===== config.mk =====
export PLATFORM = ihp-sg13g2
export DESIGN_NAME = lp805x_exit_mon
export DESIGN_NICKNAME = d
export VERILOG_FILES = /design/src/rtl/lp805x_mon_pkg.sv /design/src/rtl/lp805x_sat_cnt.sv /design/src/rtl/lp805x_exit_mon.sv
export SDC_FILE = /design/constraint.sdc
export NUM_CORES = 1
export LEC_CHECK = 0
export BUFFER_PORTS_ARGS = -buffer_cell sg13g2_buf_2
export CORE_ASPECT_RATIO = 1.1
export CORE_MARGIN = 30
export CORE_UTILIZATION = 35
export CTS_BUF_LIST = sg13g2_buf_2
export CTS_CLUSTER_SIZE = 8
export DETAILED_ROUTE_END_ITERATION = 10
export GPL_TIMING_DRIVEN = 0
export PLACE_DENSITY = 0.62
export REMOVE_ABC_BUFFERS = 1
export SETUP_SLACK_MARGIN = 0.3
export SYNTH_ARGS = -nofsm -noshare
export SYNTH_HDL_FRONTEND = slang
export SYNTH_SLANG_ARGS = --single-unit
export TNS_END_PERCENT = 5

===== constraint.sdc =====
create_clock -name wb_clk_i -period 2.9 [get_ports wb_clk_i]
set_input_delay 0.435 -clock wb_clk_i [delete_from_list [all_inputs] [get_ports wb_clk_i]]
set_output_delay 0.435 -clock wb_clk_i [all_outputs]
set_load 0.05 [all_outputs]

===== src/rtl/lp805x_mon_pkg.sv =====
// Shared types and codes for the lp805x port-0 exit monitor.
// Imported by the monitor top and its counter.
package lp805x_mon_pkg;

  typedef enum logic [1:0] {
    ST_RUN    = 2'd0,
    ST_QUAL   = 2'd1,
    ST_REPORT = 2'd2,
    ST_HALT   = 2'd3
  } mon_state_e;

  localparam logic [7:0] DEF_IDLE_CODE = 8'hFF;
  localparam logic [7:0] DEF_PASS_CODE = 8'h7F;
  localparam logic [7:0] TMO_CODE      = 8'h00;

endpackage


===== src/rtl/lp805x_sat_cnt.sv =====
// Saturating up-counter with enable and synchronous clear.
// Holds at all-ones instead of wrapping.
module lp805x_sat_cnt #(
  parameter int CNT_W = 32
) (
  input  logic             clk,
  input  logic             clr,
  input  logic             en,
  output logic [CNT_W-1:0] cnt_o
);

  logic [CNT_W-1:0] cnt_q;
  logic [CNT_W-1:0] cnt_d;

  // next count: clear wins, then saturating increment
  always_comb begin
    cnt_d = cnt_q;
    if (clr) begin
      cnt_d = '0;
    end else if (en && (cnt_q != '1)) begin
      cnt_d = cnt_q + CNT_W'(1);
    end
  end

  // count register
  always_ff @(posedge clk) begin
    cnt_q <= cnt_d;
  end

  assign cnt_o = cnt_q;

endmodule


===== src/rtl/lp805x_exit_mon.sv =====
// Watches p0 for the self-test exit code, qualifies it and
// reports pass/fail, code and cycle count via done/ack.
module lp805x_exit_mon
  import lp805x_mon_pkg::*;
#(
  parameter int         CNT_W      = 32,
  parameter logic [7:0] IDLE_CODE  = DEF_IDLE_CODE,
  parameter logic [7:0] PASS_CODE  = DEF_PASS_CODE,
  parameter int         STABLE_CYC = 2,
  parameter int         TIMEOUT    = 0
) (
  input  logic             wb_clk_i,
  input  logic             wb_rst_i,
  input  logic [7:0]       p0_i,
  input  logic             ack_i,
  input  logic             rearm_i,
  output logic             busy_o,
  output logic             done_o,
  output logic             pass_o,
  output logic             timeout_o,
  output logic [7:0]       code_o,
  output logic [CNT_W-1:0] cycles_o
);

  localparam logic [3:0] STAB_N = 4'(STABLE_CYC);
  localparam bit TO_EN = (TIMEOUT != 0);
  localparam logic [CNT_W-1:0] TO_LAST = CNT_W'(TIMEOUT - 1);
  localparam logic [CNT_W-1:0] TO_VAL = CNT_W'(TIMEOUT);

  mon_state_e       state_q, state_d;
  logic [7:0]       cand_q, cand_d;
  logic [CNT_W-1:0] cand_cyc_q, cand_cyc_d;
  logic [3:0]       stab_q, stab_d;
  logic [7:0]       code_q, code_d;
  logic [CNT_W-1:0] cycles_q, cycles_d;
  logic             pass_q, pass_d;
  logic             tmo_q, tmo_d;

  logic             clr;
  logic             cnt_en;
  logic             to_hit;
  logic [CNT_W-1:0] cnt;

  assign clr    = !wb_rst_i || rearm_i;
  assign cnt_en = (state_q == ST_RUN) ||
                  (state_q == ST_QUAL);
  assign to_hit = TO_EN && (cnt == TO_LAST);

  lp805x_sat_cnt #(
    .CNT_W (CNT_W)
  ) u_cnt (
    .clk   (wb_clk_i),
    .clr   (clr),
    .en    (cnt_en),
    .cnt_o (cnt)
  );

  // next state and result capture; acceptance beats timeout
  always_comb begin
    state_d    = state_q;
    cand_d     = cand_q;
    cand_cyc_d = cand_cyc_q;
    stab_d     = stab_q;
    code_d     = code_q;
    cycles_d   = cycles_q;
    pass_d     = pass_q;
    tmo_d      = tmo_q;
    if (clr) begin
      state_d    = ST_RUN;
      cand_d     = '0;
      cand_cyc_d = '0;
      stab_d     = '0;
      code_d     = '0;
      cycles_d   = '0;
      pass_d     = 1'b0;
      tmo_d      = 1'b0;
    end else begin
      unique case (state_q)
        ST_RUN: begin
          if (p0_i != IDLE_CODE) begin
            cand_d     = p0_i;
            cand_cyc_d = cnt;
            stab_d     = 4'd1;
            if (STAB_N == 4'd1) begin
              state_d  = ST_REPORT;
              code_d   = p0_i;
              cycles_d = cnt;
              pass_d   = (p0_i == PASS_CODE);
              tmo_d    = 1'b0;
            end else begin
              state_d = ST_QUAL;
            end
          end else if (to_hit) begin
            state_d  = ST_REPORT;
            code_d   = TMO_CODE;
            cycles_d = TO_VAL;
            pass_d   = 1'b0;
            tmo_d    = 1'b1;
          end
        end
        ST_QUAL: begin
          if (p0_i == cand_q &&
              stab_q + 4'd1 == STAB_N) begin
            stab_d   = stab_q + 4'd1;
            state_d  = ST_REPORT;
            code_d   = cand_q;
            cycles_d = cand_cyc_q;
            pass_d   = (cand_q == PASS_CODE);
            tmo_d    = 1'b0;
          end else if (to_hit) begin
            state_d  = ST_REPORT;
            code_d   = TMO_CODE;
            cycles_d = TO_VAL;
            pass_d   = 1'b0;
            tmo_d    = 1'b1;
          end else if (p0_i == cand_q) begin
            stab_d = stab_q + 4'd1;
          end else if (p0_i == IDLE_CODE) begin
            state_d = ST_RUN;
            stab_d  = '0;
          end else begin
            cand_d     = p0_i;
            cand_cyc_d = cnt;
            stab_d     = 4'd1;
          end
        end
        ST_REPORT: begin
          if (ack_i) begin
            state_d = ST_HALT;
          end
        end
        ST_HALT: begin
          state_d = ST_HALT;
        end
      endcase
    end
  end

  // state and result registers
  always_ff @(posedge wb_clk_i) begin
    state_q    <= state_d;
    cand_q     <= cand_d;
    cand_cyc_q <= cand_cyc_d;
    stab_q     <= stab_d;
    code_q     <= code_d;
    cycles_q   <= cycles_d;
    pass_q     <= pass_d;
    tmo_q      <= tmo_d;
  end

  assign busy_o    = cnt_en;
  assign done_o    = (state_q == ST_REPORT);
  assign pass_o    = pass_q;
  assign timeout_o = tmo_q;
  assign code_o    = code_q;
  assign cycles_o  = cycles_q;

endmodule


===== ihp-sg13g2_excerpts/config.mk =====
# From ihp-sg13g2/config.mk (excerpt)
# The design's config.mk overrides what is set with ?=.
export DONT_USE_CELLS += \
sg13g2_lgcp_1 \
sg13g2_sighold \
sg13g2_slgcp_1 \
sg13g2_dfrbp_2
export MIN_ROUTING_LAYER    ?= Metal2
export MAX_ROUTING_LAYER    ?= Metal5

===== ihp-sg13g2_excerpts/tech.lef =====
# From ihp-sg13g2/lef/sg13g2_tech.lef (excerpt)
LAYER Metal2
  TYPE ROUTING ;
  DIRECTION VERTICAL ;
  PITCH 0.48 ;
  WIDTH 0.20 ;
END Metal2
LAYER Metal3
  TYPE ROUTING ;
  DIRECTION HORIZONTAL ;
  PITCH 0.42 ;
  WIDTH 0.20 ;
END Metal3
LAYER Metal4
  TYPE ROUTING ;
  DIRECTION VERTICAL ;
  PITCH 0.48 ;
  WIDTH 0.20 ;
END Metal4
LAYER Metal5
  TYPE ROUTING ;
  DIRECTION HORIZONTAL ;
  PITCH 0.42 ;
  WIDTH 0.20 ;
END Metal5
# From ihp-sg13g2/lef/sg13g2_stdcell.lef (excerpt)
SITE CoreSite
  CLASS CORE ;
  SIZE 0.48 BY 3.78 ;
END CoreSite

===== ihp-sg13g2_excerpts/setRC.tcl =====
# From ihp-sg13g2/setRC.tcl (excerpt)
# kohm/um and pF/um, for estimates until the routed wires are extracted.
set_layer_rc -layer Metal2 -resistance 2.53519E-03 -capacitance 1.69121E-04
set_layer_rc -layer Metal3 -resistance 1.54329E-03 -capacitance 1.82832E-04
set_layer_rc -layer Metal4 -resistance 6.31424E-04 -capacitance 1.66454E-04
set_layer_rc -layer Metal5 -resistance 6.84051E-04 -capacitance 8.57431E-05
set_wire_rc -signal -resistance 2.07259E-03 -capacitance 1.73072E-04
set_wire_rc -clock -resistance 2.48603E-03 -capacitance 1.44812E-04

===== ihp-sg13g2_excerpts/cells.lib =====
/* Parts of the Liberty data used for synthesis and timing (excerpt, values as in the source).
   Cells: for some kinds of gate, the type with the most instances after synthesis of the first run.
   It also covers part of the worst setup path after synthesis of the first run. Some of that path's
   arcs have their delay table, with only the index points near the path's slews and loads. Of an
   arc's conditions, only those that set its delay on the path are kept. Everything else is left
   out. */
/* ihp-sg13g2/lib/sg13g2_stdcell_typ_1p20V_25C.lib */
library (sg13g2_stdcell_typ_1p20V_25C) {
  delay_model : table_lookup;
  capacitive_load_unit (1,pf);
  leakage_power_unit : "1pW";
  time_unit : "1ns";
  voltage_unit : "1V";
  nom_temperature : 25;
  nom_voltage : 1.2;
  operating_conditions (sg13g2_stdcell_typ_1p20V_25C) {
    process : 1;
    temperature : 25;
    voltage : 1.2;
  }
  lu_table_template (TIMING_DELAY_7x7ds1) {
    variable_1 : input_net_transition;
    variable_2 : total_output_net_capacitance;
  }
  cell (sg13g2_a21oi_1) {
    area : 9.072;
    cell_leakage_power : 114.477;
    pin (Y) {
      direction : "output";
      function : "!((A1*A2)+B1)";
    }
    pin (A1) {
      direction : "input";
      capacitance : 0.00301392;
      rise_capacitance : 0.00298592;
      fall_capacitance : 0.00304192;
    }
    pin (A2) {
      direction : "input";
      capacitance : 0.00304949;
      rise_capacitance : 0.00309582;
      fall_capacitance : 0.00300316;
    }
    pin (B1) {
      direction : "input";
      capacitance : 0.00287829;
      rise_capacitance : 0.0029488;
      fall_capacitance : 0.00280779;
    }
  }
  cell (sg13g2_and2_1) {
    area : 9.072;
    pin (X) {
      direction : "output";
      function : "(A*B)";
      timing () {
        related_pin : "A";
        timing_sense : positive_unate;
        timing_type : combinational;
        cell_fall (TIMING_DELAY_7x7ds1) {
          index_1 ("0.0186, 0.0966");
          index_2 ("0.001, 0.0234");
          values ( \
            "0.0563805, 0.112298", \
            "0.0899375, 0.147249" \
          );
        }
      }
    }
    pin (A) {
      direction : "input";
      capacitance : 0.00254256;
      rise_capacitance : 0.00254437;
      fall_capacitance : 0.00254074;
    }
    pin (B) {
      direction : "input";
      capacitance : 0.00253612;
      rise_capacitance : 0.0025895;
      fall_capacitance : 0.00248274;
    }
  }
  cell (sg13g2_buf_1) {
    area : 7.2576;
    pin (X) {
      direction : "output";
      function : "A";
      timing () {
        related_pin : "A";
        timing_sense : positive_unate;
        timing_type : combinational;
        cell_fall (TIMING_DELAY_7x7ds1) {
          index_1 ("0.0186, 0.0966");
          index_2 ("0.001, 0.0234");
          values ( \
            "0.0526983, 0.107891", \
            "0.0854813, 0.142136" \
          );
        }
      }
    }
    pin (A) {
      direction : "input";
      capacitance : 0.00226339;
      rise_capacitance : 0.00229273;
      fall_capacitance : 0.00223405;
    }
  }
  cell (sg13g2_dfrbpq_1) {
    area : 48.9888;
    cell_leakage_power : 510.516;
    pin (Q) {
      direction : "output";
      function : "IQ";
    }
    pin (CLK) {
      direction : "input";
      capacitance : 0.00276968;
      rise_capacitance : 0.00296935;
      fall_capacitance : 0.00253673;
    }
    pin (D) {
      direction : "input";
      capacitance : 0.00141962;
      rise_capacitance : 0.00140953;
      fall_capacitance : 0.00142972;
    }
    pin (RESET_B) {
      direction : "input";
      capacitance : 0.00508666;
      rise_capacitance : 0.00509659;
      fall_capacitance : 0.00507838;
    }
    ff (IQ,IQN) {
      clear : "RESET_B'";
      clocked_on : "CLK";
      next_state : "D";
    }
  }
  cell (sg13g2_mux2_1) {
    area : 18.144;
    pin (X) {
      direction : "output";
      function : "(!S*A0)+(S*A1)";
      timing () {
        related_pin : "S";
        timing_sense : negative_unate;
        timing_type : combinational;
        when : "(A0 * !A1)";
        cell_rise (TIMING_DELAY_7x7ds1) {
          index_1 ("0.0186, 0.0966, 0.174");
          index_2 ("0.001, 0.0234");
          values ( \
            "0.115562, 0.184804", \
            "0.148863, 0.218209", \
            "0.169573, 0.238893" \
          );
        }
      }
    }
    pin (A0) {
      direction : "input";
      capacitance : 0.00278055;
      rise_capacitance : 0.00282301;
      fall_capacitance : 0.00273808;
    }
    pin (A1) {
      direction : "input";
      capacitance : 0.00288461;
      rise_capacitance : 0.0029269;
      fall_capacitance : 0.00284232;
    }
    pin (S) {
      direction : "input";
      capacitance : 0.00505031;
      rise_capacitance : 0.00509659;
      fall_capacitance : 0.00500403;
    }
  }
  cell (sg13g2_nand2_1) {
    area : 7.2576;
    cell_leakage_power : 81.2456;
    pin (Y) {
      direction : "output";
      function : "!(A*B)";
    }
    pin (A) {
      direction : "input";
      capacitance : 0.00288593;
      rise_capacitance : 0.00292764;
      fall_capacitance : 0.00284422;
    }
    pin (B) {
      direction : "input";
      capacitance : 0.00297812;
      rise_capacitance : 0.00309603;
      fall_capacitance : 0.0028602;
    }
  }
  cell (sg13g2_nand4_1) {
    area : 10.8864;
    pin (Y) {
      direction : "output";
      function : "!(A*B*C*D)";
      timing () {
        related_pin : "D";
        timing_sense : negative_unate;
        timing_type : combinational;
        cell_fall (TIMING_DELAY_7x7ds1) {
          index_1 ("0.0186, 0.0966");
          index_2 ("0.001, 0.0234, 0.039");
          values ( \
            "0.0829563, 0.26089, 0.383439", \
            "0.108794, 0.289985, 0.412895" \
          );
        }
      }
    }
    pin (A) {
      direction : "input";
      capacitance : 0.00287103;
      rise_capacitance : 0.00290247;
      fall_capacitance : 0.00283958;
    }
    pin (B) {
      direction : "input";
      capacitance : 0.00301034;
      rise_capacitance : 0.00310698;
      fall_capacitance : 0.00291369;
    }
    pin (C) {
      direction : "input";
      capacitance : 0.00302907;
      rise_capacitance : 0.00313842;
      fall_capacitance : 0.00291972;
    }
    pin (D) {
      direction : "input";
      capacitance : 0.00299934;
      rise_capacitance : 0.00312127;
      fall_capacitance : 0.00287742;
    }
  }
  cell (sg13g2_or3_1) {
    area : 12.7008;
    pin (X) {
      direction : "output";
      function : "(A+B+C)";
      timing () {
        related_pin : "B";
        timing_sense : positive_unate;
        timing_type : combinational;
        cell_fall (TIMING_DELAY_7x7ds1) {
          index_1 ("0.0186, 0.0966");
          index_2 ("0.001, 0.0234");
          values ( \
            "0.128107, 0.203094", \
            "0.156272, 0.231527" \
          );
        }
      }
    }
    pin (A) {
      direction : "input";
      capacitance : 0.00259423;
      rise_capacitance : 0.00260481;
      fall_capacitance : 0.00258366;
    }
    pin (B) {
      direction : "input";
      capacitance : 0.00252763;
      rise_capacitance : 0.00256438;
      fall_capacitance : 0.00249088;
    }
    pin (C) {
      direction : "input";
      capacitance : 0.00240308;
      rise_capacitance : 0.00249939;
      fall_capacitance : 0.00230678;
    }
  }
  cell (sg13g2_xnor2_1) {
    area : 14.5152;
    pin (Y) {
      direction : "output";
      function : "!(A^B)";
      timing () {
        related_pin : "B";
        timing_sense : positive_unate;
        timing_type : combinational;
        when : "A";
        cell_rise (TIMING_DELAY_7x7ds1) {
          index_1 ("0.0186, 0.0966");
          index_2 ("0.001, 0.0234");
          values ( \
            "0.0680719, 0.134896", \
            "0.100331, 0.168662" \
          );
        }
      }
    }
    pin (A) {
      direction : "input";
      capacitance : 0.00562179;
      rise_capacitance : 0.00565498;
      fall_capacitance : 0.0055886;
    }
    pin (B) {
      direction : "input";
      capacitance : 0.00508831;
      rise_capacitance : 0.00510961;
      fall_capacitance : 0.00506701;
    }
  }
}

# Word-level counts from Yosys, hierarchy flattened
# Cells that the tools add are included.
[totals] ff_bits=120 inputBits=12 out_inout_bits=44
[op_classes] n_reduce_logical=11 mux=25 n_addsub=2 n_eq_ne=16
[ops] op="$mux W32" count=5
[ops] op="$pmux W32 S2" count=1
[ops] op="$mux W8" count=5
[ops] op="$add A32 B1 Y32 const B" count=1
[ops] op="$ne A32 B32 Y1 const B" count=1
[ops] op="$pmux W8 S2" count=1
[ops] op="$mux W4" count=3
[ops] op="$mux W2" count=5
[ops] op="$eq A8 B7 Y1 const B" count=1
[ops] op="$eq A8 B8 Y1" count=1
[ops] op="$eq A8 B8 Y1 const B" count=1
[ops] op="$ne A2 B2 Y1 const B" count=4
[ops] op="$ne A8 B8 Y1 const B" count=1
[ops] op="$pmux W2 S4" count=1
[ops] op="$pmux W4 S2" count=1
[ops] op="$reduce_and A5 Y1" count=1
[ops] op="$add A4 B1 Y4 const B" count=1
[ops] op="$eq A2 B2 Y1 const B" count=2
[ops] op="$eq A4 B2 Y1 const B" count=1
[ops] op="$reduce_and A2 Y1" count=2
[ops] op="$reduce_and A4 Y1" count=1
[ops] op="$mux W1" count=3
[ops] op="$ne A3 B1 Y1 const B" count=1
[ops] op="$ne A3 B2 Y1 const B" count=1
[ops] op="7 further kinds" count=9

# Longest topological paths before layout
# Gate-level depths: netlist of the first run.
[depth] ltp_word=5 mapped_depth=9

# By module
# A second synthesis of the first run with hierarchy kept.
[unflattened] cells_unflattened=611 area_unflattened_um2=10773.8
[by_module_without_submodules] module="lp805x_exit_mon" area_each_um2=7582.3 cells_per_inst=415 instances=1 seq_area_each_um2=4262.0
[by_module_without_submodules] module="lp805x_sat_cnt" area_each_um2=3191.5 cells_per_inst=196 instances=1 seq_area_each_um2=1567.6

# Least setup slack after synthesis of the first run
# OpenSTA, ideal clock, no wires.
[synth_timing] path_type="input-to-reg" start="input port p0_i[3]" end="register cand_cyc_q[7]" stages=9 arrival_time_ns=1.383 setup_slack_ns=1.399 setup_ns=0.118 path_cell_list="xnor2_1 > nand4_1 > buf_1 > or3_1 > buf_2 > and2_1 > buf_2 > buf_2 > mux2_1"
[synth_between] elab_chain_len=4
[synth_rtl] item="from (decl)" line="lp805x_exit_mon.sv:14" rtl="input logic [7:0] p0_i,"
[synth_rtl] item="$eq A8 B8 Y1" line="lp805x_exit_mon.sv:102, lp805x_exit_mon.sv:116"
[synth_rtl] item="$logic_and A1 B1 Y1" line="lp805x_exit_mon.sv:102" rtl="if (p0_i == cand_q &&"
[synth_rtl] item="$ne A2 B2 Y1 (no line)"
[synth_rtl] item="$reduce_and A5 Y1 (no line) *"
[synth_rtl] item="to (signal assigned)" line="lp805x_exit_mon.sv:143" rtl="cand_cyc_q <= cand_cyc_d;"
[synth_rtl] item="to (decl)" line="lp805x_exit_mon.sv:32" rtl="logic [CNT_W-1:0] cand_cyc_q, cand_cyc_d;"
# Mark *: on every way between the ends. The rest lies on a longest branch, timed or not.
# A chain may end at the register's enable or synchronous reset.

# Worst setup path after layout of the first run
[layout_timing] start="register cand_q[5]" end="register cand_cyc_q[1]"
[layout_between] elab_chain_len=4
[layout_rtl] item="from (decl)" line="lp805x_exit_mon.sv:31" rtl="logic [7:0] cand_q, cand_d;"
[layout_rtl] item="from (signal assigned)" line="lp805x_exit_mon.sv:142" rtl="cand_q <= cand_d;"
[layout_rtl] item="$eq A8 B8 Y1 *" line="lp805x_exit_mon.sv:102, lp805x_exit_mon.sv:116"
[layout_rtl] item="$logic_and A1 B1 Y1" line="lp805x_exit_mon.sv:102"
[layout_rtl] item="$ne A2 B2 Y1 (no line)"
[layout_rtl] item="$reduce_and A5 Y1 (no line) *"
# Marked as above.

# Use of the excerpt's cells after synthesis of the first run
[synth_cell_usage] cell="dfrbpq_1" count=119 total_area_um2=5829.7
[synth_cell_usage] cell="nand2_1" count=74 total_area_um2=537.1
[synth_cell_usage] cell="a21oi_1" count=53 total_area_um2=480.8
[synth_cell_usage] cell="nand4_1" count=42 total_area_um2=457.2
[synth_cell_usage] cell="and2_1" count=36 total_area_um2=326.6
[synth_cell_usage] cell="mux2_1" count=33 total_area_um2=598.8
[synth_cell_usage] cell="buf_1" count=30 total_area_um2=217.7
[synth_cell_usage] cell="xnor2_1" count=10 total_area_um2=145.2
[synth_cell_usage] cell="or3_1" count=3 total_area_um2=38.1
[synth_cell_usage] cell="types not in the excerpt (26)" count=233 total_area_um2=2231.7
[synth_cell_usage] cell="total" count=633 total_area_um2=10862.8

# Worst setup path after synthesis of the first run, arc by arc
# OpenSTA, ideal clock, no wires.
[synth_launch] path_type="input-to-reg" input_arrival_ns=0.4350
[synth_path_arcs] cell="xnor2_1" arc="B to Y" edges="rise to rise" input_transition_ns=0.0000 fanout=1 load_pF=0.0031 arc_delay_ns=0.0667
[synth_path_arcs] cell="nand4_1" arc="D to Y" edges="rise to fall" input_transition_ns=0.0604 fanout=1 load_pF=0.0022 arc_delay_ns=0.1067
[synth_path_arcs] cell="buf_1" arc="A to X" edges="fall to fall" input_transition_ns=0.0695 fanout=5 load_pF=0.0149 arc_delay_ns=0.1090
[synth_path_arcs] cell="or3_1" arc="B to X" edges="fall to fall" input_transition_ns=0.0559 fanout=1 load_pF=0.0026 arc_delay_ns=0.1469
[synth_path_arcs] cell="buf_2" arc="A to X" edges="fall to fall" input_transition_ns=0.0333 fanout=8 load_pF=0.0211 arc_delay_ns=0.0950
[synth_path_arcs] cell="and2_1" arc="A to X" edges="fall to fall" input_transition_ns=0.0452 fanout=1 load_pF=0.0026 arc_delay_ns=0.0718
[synth_path_arcs] cell="buf_2" arc="A to X" edges="fall to fall" input_transition_ns=0.0214 fanout=4 load_pF=0.0103 arc_delay_ns=0.0749
[synth_path_arcs] cell="buf_2" arc="A to X" edges="fall to fall" input_transition_ns=0.0293 fanout=10 load_pF=0.0500 arc_delay_ns=0.1314
[synth_path_arcs] cell="mux2_1" arc="S to X" edges="fall to rise" input_transition_ns=0.0868 fanout=1 load_pF=0.0014 arc_delay_ns=0.1460
[synth_path_end] arrival_time_ns=1.3832 t_required_ns=2.7818 setup_slack_ns=1.3986

==> flow_metrics.env, run 1 <==
export IMPL_avgSynthCellArea_um2=17.16
export IMPL_grt_overflow_total=0
export IMPL_placed_cell_area_um2=12130
export IMPL_layoutNonFillerInstCount=868
export IMPL_hold_viol_final=0
export IMPL_worst_path_max_delay_cell="sg13g2_nand4_1"
export IMPL_post_cts_setup_buffer_count=0
export IMPL_criticalPathCategory="register to register"
export IMPL_timing_worst_slew_pin_value_ps=469.1
export IMPL_max_clock_path_buffers=3
export IMPL_ff_to_ff_start="cand_q[5]"
export IMPL_run_status="complete, but fails checks"
export IMPL_final_layout_size_suffix_gt1_share_pct=12.79
export IMPL_route_detailed_drc=0
export IMPL_synth_seq_cells=119
export IMPL_drt_first_iter_violations=262
export IMPL_final_design_area_no_fill_um2=12620
export IMPL_globalRouteTotalUtil_pct=4.983
export IMPL_required_ps=3190
export IMPL_grt_antenna_before_repair=0
export IMPL_post_drt_via_cell_ratio=5.574
export IMPL_wl_per_cell_um=23.66
export IMPL_max_cap_viol_count=0
export IMPL_timing_hold_worst_path_depth=3
export IMPL_finalPower_mw=3.076
export IMPL_num_nets_final=873
export IMPL_final_setup_viol_count=0
export IMPL_tritoncts="built"
export IMPL_cts_resized=0
export IMPL_area_growth_syn_to_layout_pct=16.19
export IMPL_timing_hold_worst_start="p0_i[2]"
export IMPL_synth_yosys_warnings=1
export IMPL_max_slew_margin_pct=81.29
export IMPL_syn_cell_area_um2=10860
export IMPL_hpwlAfterDp_um=15410
export IMPL_start_kind="register"
export IMPL_violations_in_the_final_reports="max-fanout violations"
export IMPL_worst_hold_slack_ps=201.5
export IMPL_cp_max_fo=8
export IMPL_tapcell_inserted=0
export IMPL_gpl_final_weighted_congestion=0.4728
export IMPL_clock_sink_count=119
export IMPL_io_pins=56
export IMPL_fmaxAchievable_mhz=479.9
export IMPL_clkTransAtPathRegs_ps=50
export IMPL_ant_nets=0
export IMPL_placedCellCount=810
export IMPL_power_static_leakage_nw=1140
export IMPL_hold_path_endpoint="cand_q[2]"
export IMPL_synth_cells=633
export IMPL_cell_by_cell_trace_of_the_critical_path="xnor2_1 -> nand4_1 -> or3_1 -> buf_1 -> buf_1 -> and2_1 -> buf_1 -> buf_1 -> buf_1 -> mux2_1"
export IMPL_core_area_um2=30390
export IMPL_path_common_cell="sg13g2_buf_1"
export IMPL_rsz0062_at_grt="no"
export IMPL_row_count=48
export IMPL_worstSkewPairLatency_ps=420
export IMPL_timing_hold_worst_class="input pin to register"
export IMPL_grt_max_degree=17
export IMPL_die_width_um=228.0
export IMPL_tns_ps=0
export IMPL_die_area_um2=55800
export IMPL_worst_r2r_path_depth=10
export IMPL_r2r_setup_slack_ps=820
export IMPL_drt_pass1_iterations=4
export IMPL_arrival_time_at_the_worst_endpoint_ps=2380
export IMPL_cts_buffers=49
export IMPL_grt_pass1_vias=5044
export IMPL_reg_to_reg_endpoint="cand_cyc_q[1]"
export IMPL_cpPeakStageDelay_ps=270
export IMPL_via_count=4838
export IMPL_endpoint_kind="register"
export IMPL_finalMaxSlewViolations=0
export IMPL_initial_core_util_pct=35.74
export IMPL_port_buffers=54
export IMPL_period_needed_ps=2084
export IMPL_fin_worst_skew_ps=17.37
export IMPL_number_of_max_fanout_violations_in_the_final_report=1
export IMPL_ir_drop_uv=2193
export IMPL_synth_top_flop_cell="sg13g2_dfrbpq_1"
export IMPL_die_height_um=244.8
export IMPL_post_route_wl_um=20540
export IMPL_htree_levels=5
export IMPL_cts_root_buf="sg13g2_buf_2"
export IMPL_antennaDiodeCount=0
export IMPL_layout_cells_most_common_list="sg13g2_dfrbpq_1 (119), sg13g2_tiehi (119), sg13g2_buf_2 (103)"
export IMPL_period_share_pct=71.86
export IMPL_synth_seq_area_share_pct=53.67
export IMPL_cts_hold_buf=0
export IMPL_synthDistinctLibCells=35
export IMPL_powerDensity_nw_per_um2=243.7
export IMPL_grt_first_pass_wirelength_um=31880
## flip-flops by register name, indices dropped and copies added, names as in the netlist
name         cells
cand_cyc_q      32
cand_q           8
code_o           8
cycles_o        32
pass_o           1
stab_q           4
state_q          2
u_cnt.cnt_o     32
## worst max-delay path: cells and delay by family (launching register included)
family	cells	cell delay, ps
xor gates and xnor gates	1	130
buffers and inverters	5	840
DFF	1	230
muxes	1	180
and+or+nand+nor	3	580
## per-layer routing
metal / GRT usage, % / routed length [µm] / vias up
Metal1: - / - / 2606
Metal2: 12.31 / 10870 / 2133
Metal3: 7.919 / 9043 / 95
Metal4: 0.2068 / 597 / 4
Metal5: 0 / 22 / -
## how the worst max path moves through the flow
stage,slack [ps],endpoint,cells after the start,from
final,820,cand_cyc_q[1],10,cand_q[5]
after global placement,-2450,cycles_o[15],6,p0_i[0]
after floorplan,-450,code_o[0],5,p0_i[3]
after global routing,650,cand_cyc_q[8],10,cand_q[3]
after detailed placement,580,cand_cyc_q[8],11,p0_i[3]
after CTS,800,cand_cyc_q[1],10,cand_q[5]
## through the flow
stage                     utilization, %  setup slack [ps]
after CTS                          41.52             799.0
final                              41.52             816.0
after detailed placement           39.90             582.6
after global placement             38.51             -2446
after floorplan                        -            -452.0
after global routing               41.52             647.1
## cell usage after synthesis (3+ instances only)
cell type / count / area [µm²]
sg13g2_buf_1: 30 / 217.7
sg13g2_xnor2_1: 10 / 145.2
sg13g2_inv_1: 15 / 81.65
sg13g2_buf_4: 6 / 87.09
sg13g2_nor2_1: 38 / 275.8
sg13g2_nor2b_2: 3 / 38.10
sg13g2_nor2b_1: 4 / 36.29
sg13g2_mux2_1: 33 / 598.8
sg13g2_nand2b_1: 44 / 399.2
sg13g2_nor4_2: 3 / 65.32
sg13g2_dfrbpq_1: 119 / 5830
sg13g2_nand4_1: 42 / 457.2
sg13g2_o21ai_1: 33 / 299.4
sg13g2_nand2_1: 74 / 537.1
sg13g2_and2_1: 36 / 326.6
sg13g2_nor4_1: 8 / 87.09
sg13g2_a21oi_1: 53 / 480.8
sg13g2_or3_1: 3 / 38.10
sg13g2_or2_1: 3 / 27.22
sg13g2_nor3_1: 25 / 226.8
sg13g2_and3_1: 5 / 63.50
sg13g2_and4_1: 7 / 101.6
sg13g2_buf_2: 14 / 127.0
sg13g2_buf_8: 3 / 70.76
sg13g2_nand3_1: 9 / 81.65
## area by class of cell
cell class | count | area, µm²
clock buffers | 49 | 444.5
clock inverters | 9 | 48.99
fillers | 1929 | 17770
inverters | 15 | 81.65
multi-input cells | 444 | 4434
flip-flops and latches | 119 | 5830
tie cells | 120 | 870.9
repair buffers | 112 | 910.8
## report_power, final
part           internal, mW  switching, mW
sequential             2.22        0.00537
clock                 0.340          0.435
combinational        0.0199         0.0574
total                  2.58          0.498
## kinds of logic (layout without fill, tap and decap cells)
family / count (synthesis) / count (layout) / share of synthesized area (%)
simple gates: 309 / 309 / 26.06
flops: 119 / 119 / 53.67
compound gates: 91 / 91 / 7.783
buf+inv: 68 / 185 / 5.378
mux: 33 / 33 / 5.512
xor+xnor: 11 / 11 / 1.470
other cells: 2 / 120 / 0.1336
No activity file was read; power rests on OpenSTA's default activity.
==> inputs of run 2 (changes only) <==
--- a/config.mk
+++ b/config.mk
@@ -5,6 +5,7 @@
 export SDC_FILE = /design/constraint.sdc
 export NUM_CORES = 1
 export LEC_CHECK = 0
+export ABC_AREA = 1
 export BUFFER_PORTS_ARGS = -buffer_cell sg13g2_buf_2
 export CORE_ASPECT_RATIO = 1.1
 export CORE_MARGIN = 30
@@ -13,7 +14,7 @@
 export CTS_CLUSTER_SIZE = 8
 export DETAILED_ROUTE_END_ITERATION = 10
 export GPL_TIMING_DRIVEN = 0
-export PLACE_DENSITY = 0.62
+export PLACE_DENSITY = 0.64
 export REMOVE_ABC_BUFFERS = 1
 export SETUP_SLACK_MARGIN = 0.3
 export SYNTH_ARGS = -nofsm -noshare
==> constraint.sdc (replaced) <==
create_clock -name wb_clk_i -period 1.85 [get_ports wb_clk_i]
set_input_delay 0.2775 -clock wb_clk_i [delete_from_list [all_inputs] [get_ports wb_clk_i]]
set_output_delay 0.2775 -clock wb_clk_i [all_outputs]
set_load 0.05 [all_outputs]
==> run 2 against run 1 <==
Compared with the run above: the flow finishes with violations (max-fanout violations, negative setup slack); highest routed layer is now Metal4; sequential power is 57% higher; hold slack worse by 130 ps; die area is 3.7% lower; critical path type unchanged; via count up 5.6%; combinational power up 78%.
==> flow_metrics.env, run 2 <==
export IMPL_worstSkewPairLatency_ps=440
export IMPL_max_slew_margin_pct=91.36
export IMPL_clkTransAtPathRegs_ps=50
export IMPL_initial_core_util_pct=35.63
export IMPL_timing_hold_worst_path_depth=3
export IMPL_tapcell_inserted=0
export IMPL_grt_pass1_vias=5169
export IMPL_period_needed_ps=3046
export IMPL_post_drt_via_cell_ratio=5.177
export IMPL_max_clock_path_buffers=3
export IMPL_grt_overflow_total=0
export IMPL_hold_viol_final=0
export IMPL_synth_top_cell_area_share_pct=56.43
export IMPL_clock_sink_count=119
export IMPL_synth_seq_cells=119
export IMPL_die_width_um=223.8
export IMPL_drt_pass1_iterations=6
export IMPL_synth_cells_most_frequent="sg13g2_dfrbpq_1 (119), sg13g2_a21oi_1 (103), sg13g2_inv_1 (93), sg13g2_o21ai_1 (87), sg13g2_nand2_1 (50)"
export IMPL_synthDistinctLibCells=32
export IMPL_path_common_cell="sg13g2_buf_1"
export IMPL_route_detailed_drc=0
export IMPL_avgSynthCellArea_um2=16.42
export IMPL_layoutNonFillerInstCount=987
export IMPL_port_buffers=54
export IMPL_worst_r2r_path_depth=39
export IMPL_grt_antenna_before_repair=0
export IMPL_most_common_cell_in_the_netlist="sg13g2_dfrbpq_1"
export IMPL_cp_max_fo=3
export IMPL_syn_cell_area_um2=10330
export IMPL_via_count=5110
export IMPL_criticalPathCategory="register to register"
export IMPL_powerDensity_nw_per_um2=358.7
export IMPL_start_kind="register"
export IMPL_cpPeakStageDelay_ps=200
export IMPL_hpwlAfterDp_um=14390
export IMPL_row_count=47
export IMPL_hold_path_endpoint="cand_q[7]"
export IMPL_globalRouteTotalUtil_pct=5.337
export IMPL_final_seq_area_um2=5841
export IMPL_worst_hold_slack_ps=76.48
export IMPL_arrival_time_at_the_worst_endpoint_ps=3360
export IMPL_synth_top_flop_cell="sg13g2_dfrbpq_1"
export IMPL_finalMaxSlewViolations=0
export IMPL_gpl_final_weighted_congestion=0.4870
export IMPL_violations_in_the_final_reports="max-fanout violations, negative setup slack"
export IMPL_ff_to_ff_start="u_cnt.cnt_o[2]"
export IMPL_fin_worst_skew_ps=14.84
export IMPL_cts_root_buf="sg13g2_buf_2"
export IMPL_layout_commonest_cell="sg13g2_buf_2"
export IMPL_htree_levels=5
export IMPL_max_cap_viol_count=0
export IMPL_timing_hold_worst_start="p0_i[7]"
export IMPL_final_layout_size_suffix_gt1_share_pct=22.49
export IMPL_antennaDiodeCount=0
export IMPL_r2r_setup_slack_ps=-1200
export IMPL_synth_yosys_warnings=1
export IMPL_period_share_pct=164.7
export IMPL_power_static_leakage_nw=1018
export IMPL_die_area_um2=53760
export IMPL_placedCellCount=821
export IMPL_required_ps=2160
export IMPL_synth_cells=629
export IMPL_nFillCells=1774
export IMPL_synth_area_leaders="sg13g2_dfrbpq_1 (56%), sg13g2_a21oi_1 (9.0%), sg13g2_o21ai_1 (7.6%)"
export IMPL_fmaxAchievable_mhz=328.3
export IMPL_final_setup_viol_count=32
export IMPL_timing_worst_slew_pin_value_ps=216.8
export IMPL_die_height_um=240.2
export IMPL_post_route_wl_um=21720
export IMPL_area_growth_syn_to_layout_pct=30.33
export IMPL_reg_to_reg_endpoint="u_cnt.cnt_o[4]"
export IMPL_rsz0062_at_grt="yes"
export IMPL_tns_ps=-27490
export IMPL_timing_final_ws_setup_ps=-1196
export IMPL_tritoncts="built"
export IMPL_number_of_max_fanout_violations_in_the_final_report=1
export IMPL_synth_seq_area_share_pct=56.43
export IMPL_synth_largest_area_cell="sg13g2_dfrbpq_1"
export IMPL_wl_per_cell_um=22.00
export IMPL_core_area_um2=28990
export IMPL_cts_buffers=49
export IMPL_ir_drop_uv=4954
export IMPL_drt_first_iter_violations=275
export IMPL_grt_max_degree=17
export IMPL_io_pins=56
export IMPL_timing_hold_worst_class="input pin to register"
export IMPL_num_nets_final=992
export IMPL_ant_nets=0
export IMPL_layout_cells_most_common_list="sg13g2_buf_2 (130), sg13g2_tiehi (119), sg13g2_dfrbpq_1 (113), sg13g2_buf_1 (113), sg13g2_a21oi_1 (101)"
export IMPL_grt_first_pass_wirelength_um=33310
export IMPL_run_status="complete, but fails checks"
export IMPL_endpoint_kind="register"
export IMPL_area_of_the_multi_input_gates_um2=3583
export IMPL_worst_path_max_delay_cell="sg13g2_dfrbpq_1"
## run 2: cell types whose count changed after synthesis, sizes merged, moves of 17 or more
cell    change
inv        +78
a21oi      +61
o21ai      +54
nand2b     -40
nand4      -37
and2       -33
mux2       -33
nor3       -18
nand3      +17
## run 2: layout make-up
| class | count | share of cell area [%] |
|---|---|---|
| Clock buffer | 49 | 3.301 |
| Inverter | 93 | 3.787 |
| Tie cell | 120 | 6.468 |
| Sequential cell | 119 | 43.38 |
| Multi-Input combinational cell | 373 | 26.61 |
| Timing Repair Buffer | 224 | 16.09 |
| Clock inverter | 9 | 0.3638 |
## run 2: how the worst max path moves through the flow
stage                        start               to
finish              u_cnt.cnt_o[2]   u_cnt.cnt_o[4]
global route        u_cnt.cnt_o[2]   u_cnt.cnt_o[4]
CTS                 u_cnt.cnt_o[1]   u_cnt.cnt_o[4]
detailed placement  u_cnt.cnt_o[1]  u_cnt.cnt_o[24]
global placement          wb_rst_i        stab_q[1]
floorplan           u_cnt.cnt_o[0]   u_cnt.cnt_o[2]
## run 2: stage by stage
step,total power [mW],setup WS (ps),utilization (%),instance area [µm²]
3_5_place_dp,3.661,-1259,40.17,11650
4_1_cts,4.848,-899.6,45.33,13140
3_3_place_gp,3.695,-4020,38.62,11200
6_report,4.829,-1196,46.44,13460
2_1_floorplan,3.646,-1840,-,10710
5_1_grt,5.010,-1353,46.44,13460
## run 2: timing repair
item	in CTS	in global routing
cloned	0	0
hold endpoints to repair	0	2
hold buffers	0	2
resized for setup	62	50
pin swaps	16	19
setup buffers	104	2
setup endpoints to repair	99	97
## run 2: worst max-delay path, delay by kind of cell, from the launching register on
family          cells  cell delay, ps
buf+inv            35            2370
compound gates      1             100
flops               1             200
simple gates        3             250
## run 2: power breakdown
| part | total (mW) | internal [mW] | switching (mW) |
|---|---|---|---|
| registers | 3.49 | 3.48 | 0.00700 |
| logic | 0.138 | 0.0403 | 0.0974 |
| clock network | 1.20 | 0.533 | 0.670 |
## run 2: cells by family after synthesis
| kind of cell | Yosys count | synth area share (%) |
|---|---|---|
| AO/OA/AOI/OAI | 203 | 18.49 |
| AND/OR/NAND/NOR | 157 | 13.56 |
| buffers and inverters | 135 | 9.554 |
| flip-flops | 119 | 56.43 |
| XOR/XNOR | 13 | 1.826 |
| other | 2 | 0.1405 |
## run 2: per-layer routing
metal	vias to the layer above	global-route usage (%)	wire (µm)
Metal5	-	0	0
Metal4	0	0.1686	1061
Metal3	147	7.760	8569
Metal1	2746	-	-
Metal2	2217	14.15	12090
==> inputs of run 3 (changes only) <==
--- a/config.mk
+++ b/config.mk
@@ -14,9 +14,10 @@
 export CTS_CLUSTER_SIZE = 8
 export DETAILED_ROUTE_END_ITERATION = 10
 export GPL_TIMING_DRIVEN = 0
-export PLACE_DENSITY = 0.64
+export PLACE_DENSITY = 0.67
 export REMOVE_ABC_BUFFERS = 1
 export SETUP_SLACK_MARGIN = 0.3
+export SKIP_CTS_REPAIR_TIMING = 1
 export SYNTH_ARGS = -nofsm -noshare
 export SYNTH_HDL_FRONTEND = slang
 export SYNTH_SLANG_ARGS = --single-unit
==> run 3 against run 2 <==
Compared with the run above: the run still ends with max-fanout violations, negative setup slack unresolved; clock power about the same; first-iteration DRC count down 34%; count of clock-buffer cells in the layout unchanged; critical path type unchanged; non-clock buffer count down 79.
==> flow_metrics.env, run 3 (same netlist as run 2, synthesis figures left out) <==
export IMPL_die_height_um=240.2
export IMPL_hold_viol_final=0
export IMPL_most_used_layer_global_route="Metal2"
export IMPL_tapcell_inserted=0
export IMPL_drt_first_iter_violations=181
export IMPL_max_cap_viol_count=0
export IMPL_clkTransAtPathRegs_ps=50
export IMPL_finalPower_mw=4.816
export IMPL_cts_root_buf="sg13g2_buf_2"
export IMPL_timing_final_ws_setup_ps=-937.2
export IMPL_timing_hold_worst_class="input pin to register"
export IMPL_layout_cells_most_common_list="sg13g2_tiehi (119), sg13g2_dfrbpq_1 (113), sg13g2_buf_2 (113)"
export IMPL_run_status="complete, but fails checks"
export IMPL_globalRouteTotalUtil_pct=4.624
export IMPL_die_width_um=223.8
export IMPL_grt_max_degree=17
export IMPL_endpoint_kind="register"
export IMPL_globalRoutemetal4Util_pct=0
export IMPL_ant_nets=0
export IMPL_die_area_um2=53760
export IMPL_fmaxAchievable_mhz=358.8
export IMPL_initial_core_util_pct=35.63
export IMPL_wl_per_cell_um=21.07
export IMPL_period_needed_ps=2787
export IMPL_row_count=47
export IMPL_grt_overflow_total=0
export IMPL_grt_pass1_vias=4698
export IMPL_fin_worst_skew_ps=15.62
export IMPL_via_count=4701
export IMPL_cts_buffers=49
export IMPL_num_nets_final=913
export IMPL_start_kind="register"
export IMPL_max_clock_path_buffers=3
export IMPL_violations_in_the_final_reports="max-fanout violations, negative setup slack"
export IMPL_timing_worst_slew_pin_value_ps=246.3
export IMPL_finalMaxSlewViolations=0
export IMPL_gr_usage_metal2_pct=11.50
export IMPL_placed_cell_area_um2=11640
export IMPL_rsz0062_at_grt="yes"
export IMPL_required_ps=2150
export IMPL_fin_util_pct=43.84
export IMPL_final_layout_size_suffix_gt1_share_pct=22.25
export IMPL_max_slew_margin_pct=90.18
export IMPL_port_buffers=54
export IMPL_powerDensity_nw_per_um2=378.9
export IMPL_cp_max_fo=8
export IMPL_grt_antenna_before_repair=0
export IMPL_antennaDiodeCount=0
export IMPL_clock_sink_count=119
export IMPL_gpl_final_weighted_congestion=0.4879
export IMPL_number_of_max_fanout_violations_in_the_final_report=1
export IMPL_hpwlAfterDp_um=13860
export IMPL_placedCellCount=820
export IMPL_arrival_time_at_the_worst_endpoint_ps=3080
export IMPL_grt_use_metal3_pct=7.434
export IMPL_layoutNonFillerInstCount=908
export IMPL_power_static_leakage_nw=1057
export IMPL_final_design_area_no_fill_um2=12710
export IMPL_post_route_wl_um=19130
export IMPL_post_drt_via_cell_ratio=5.177
export IMPL_criticalPathCategory="register to register"
export IMPL_drt_pass1_iterations=4
export IMPL_tritoncts="built"
export IMPL_core_area_um2=28990
export IMPL_ir_drop_uv=8767
export IMPL_area_growth_syn_to_layout_pct=23.04
export IMPL_worst_hold_slack_ps=74.97
export IMPL_io_pins=56
export IMPL_final_setup_viol_count=32
export IMPL_layout_commonest_cell="sg13g2_tiehi"
export IMPL_grt_first_pass_wirelength_um=29200
export IMPL_period_share_pct=150.7
export IMPL_worstSkewPairLatency_ps=430
export IMPL_route_detailed_drc=0
export IMPL_htree_levels=5
run 3: layout make-up:
class | instances | area (µm²)
fill | 1811 | 16280
clock buffer | 49 | 444.5
tie | 120 | 870.9
sequential | 119 | 5841
multi-input combinational | 373 | 3598
inverter | 93 | 508.0
clock inverter | 9 | 48.99
timing repair buffer | 145 | 1401
run 3: critical path, cell delays in order (launching register included):
cell and delay (ps):
sg13g2_dfrbpq_2 210, sg13g2_nand3_1 90, sg13g2_buf_4 100, sg13g2_nor3_2 120, sg13g2_nand4_1 130, sg13g2_buf_2 110
sg13g2_nor3_2 130, sg13g2_nand4_1 200, sg13g2_nor3_2 190, sg13g2_nand4_1 200, sg13g2_nor3_2 140, sg13g2_nand4_1 150
sg13g2_buf_2 120, sg13g2_nor3_2 130, sg13g2_nand4_1 130, sg13g2_buf_2 140, sg13g2_buf_8 100, sg13g2_nand2_2 100
sg13g2_nand2_1 70, sg13g2_a21oi_1 70
run 3: power breakdown:
group,internal [mW],switching [mW]
logic,0.0397,0.0968
clock network,0.532,0.657
registers,3.48,0.00757
run 3: routing by layer:
metal	up-vias	wire length [µm]
Metal1	2577	-
Metal2	2061	10670
Metal5	-	0
Metal3	63	8092
Metal4	0	373
run 3: worst paths after layout:
path / end / cells after the start / from / slack (ps)
setup / recovery: u_cnt.cnt_o[30] / 19 / u_cnt.cnt_o[0] / -940
hold reg to reg: cycles_o[21] / 2 / cycles_o[21] / 290
setup reg to reg: u_cnt.cnt_o[30] / 19 / u_cnt.cnt_o[0] / -940
hold / removal: cand_q[4] / 3 / p0_i[4] / 70
run 3: per-stage QoR:
| step | setup slack (ps) | setup TNS [ps] |
|---|---|---|
| floorplan | -1840 | -141710 |
| global placement | -3953 | -302910 |
| global route | -1106 | -34540 |
| CTS | -1314 | -38420 |
| finish | -937.2 | -29230 |
| detailed placement | -1277 | -38580 |
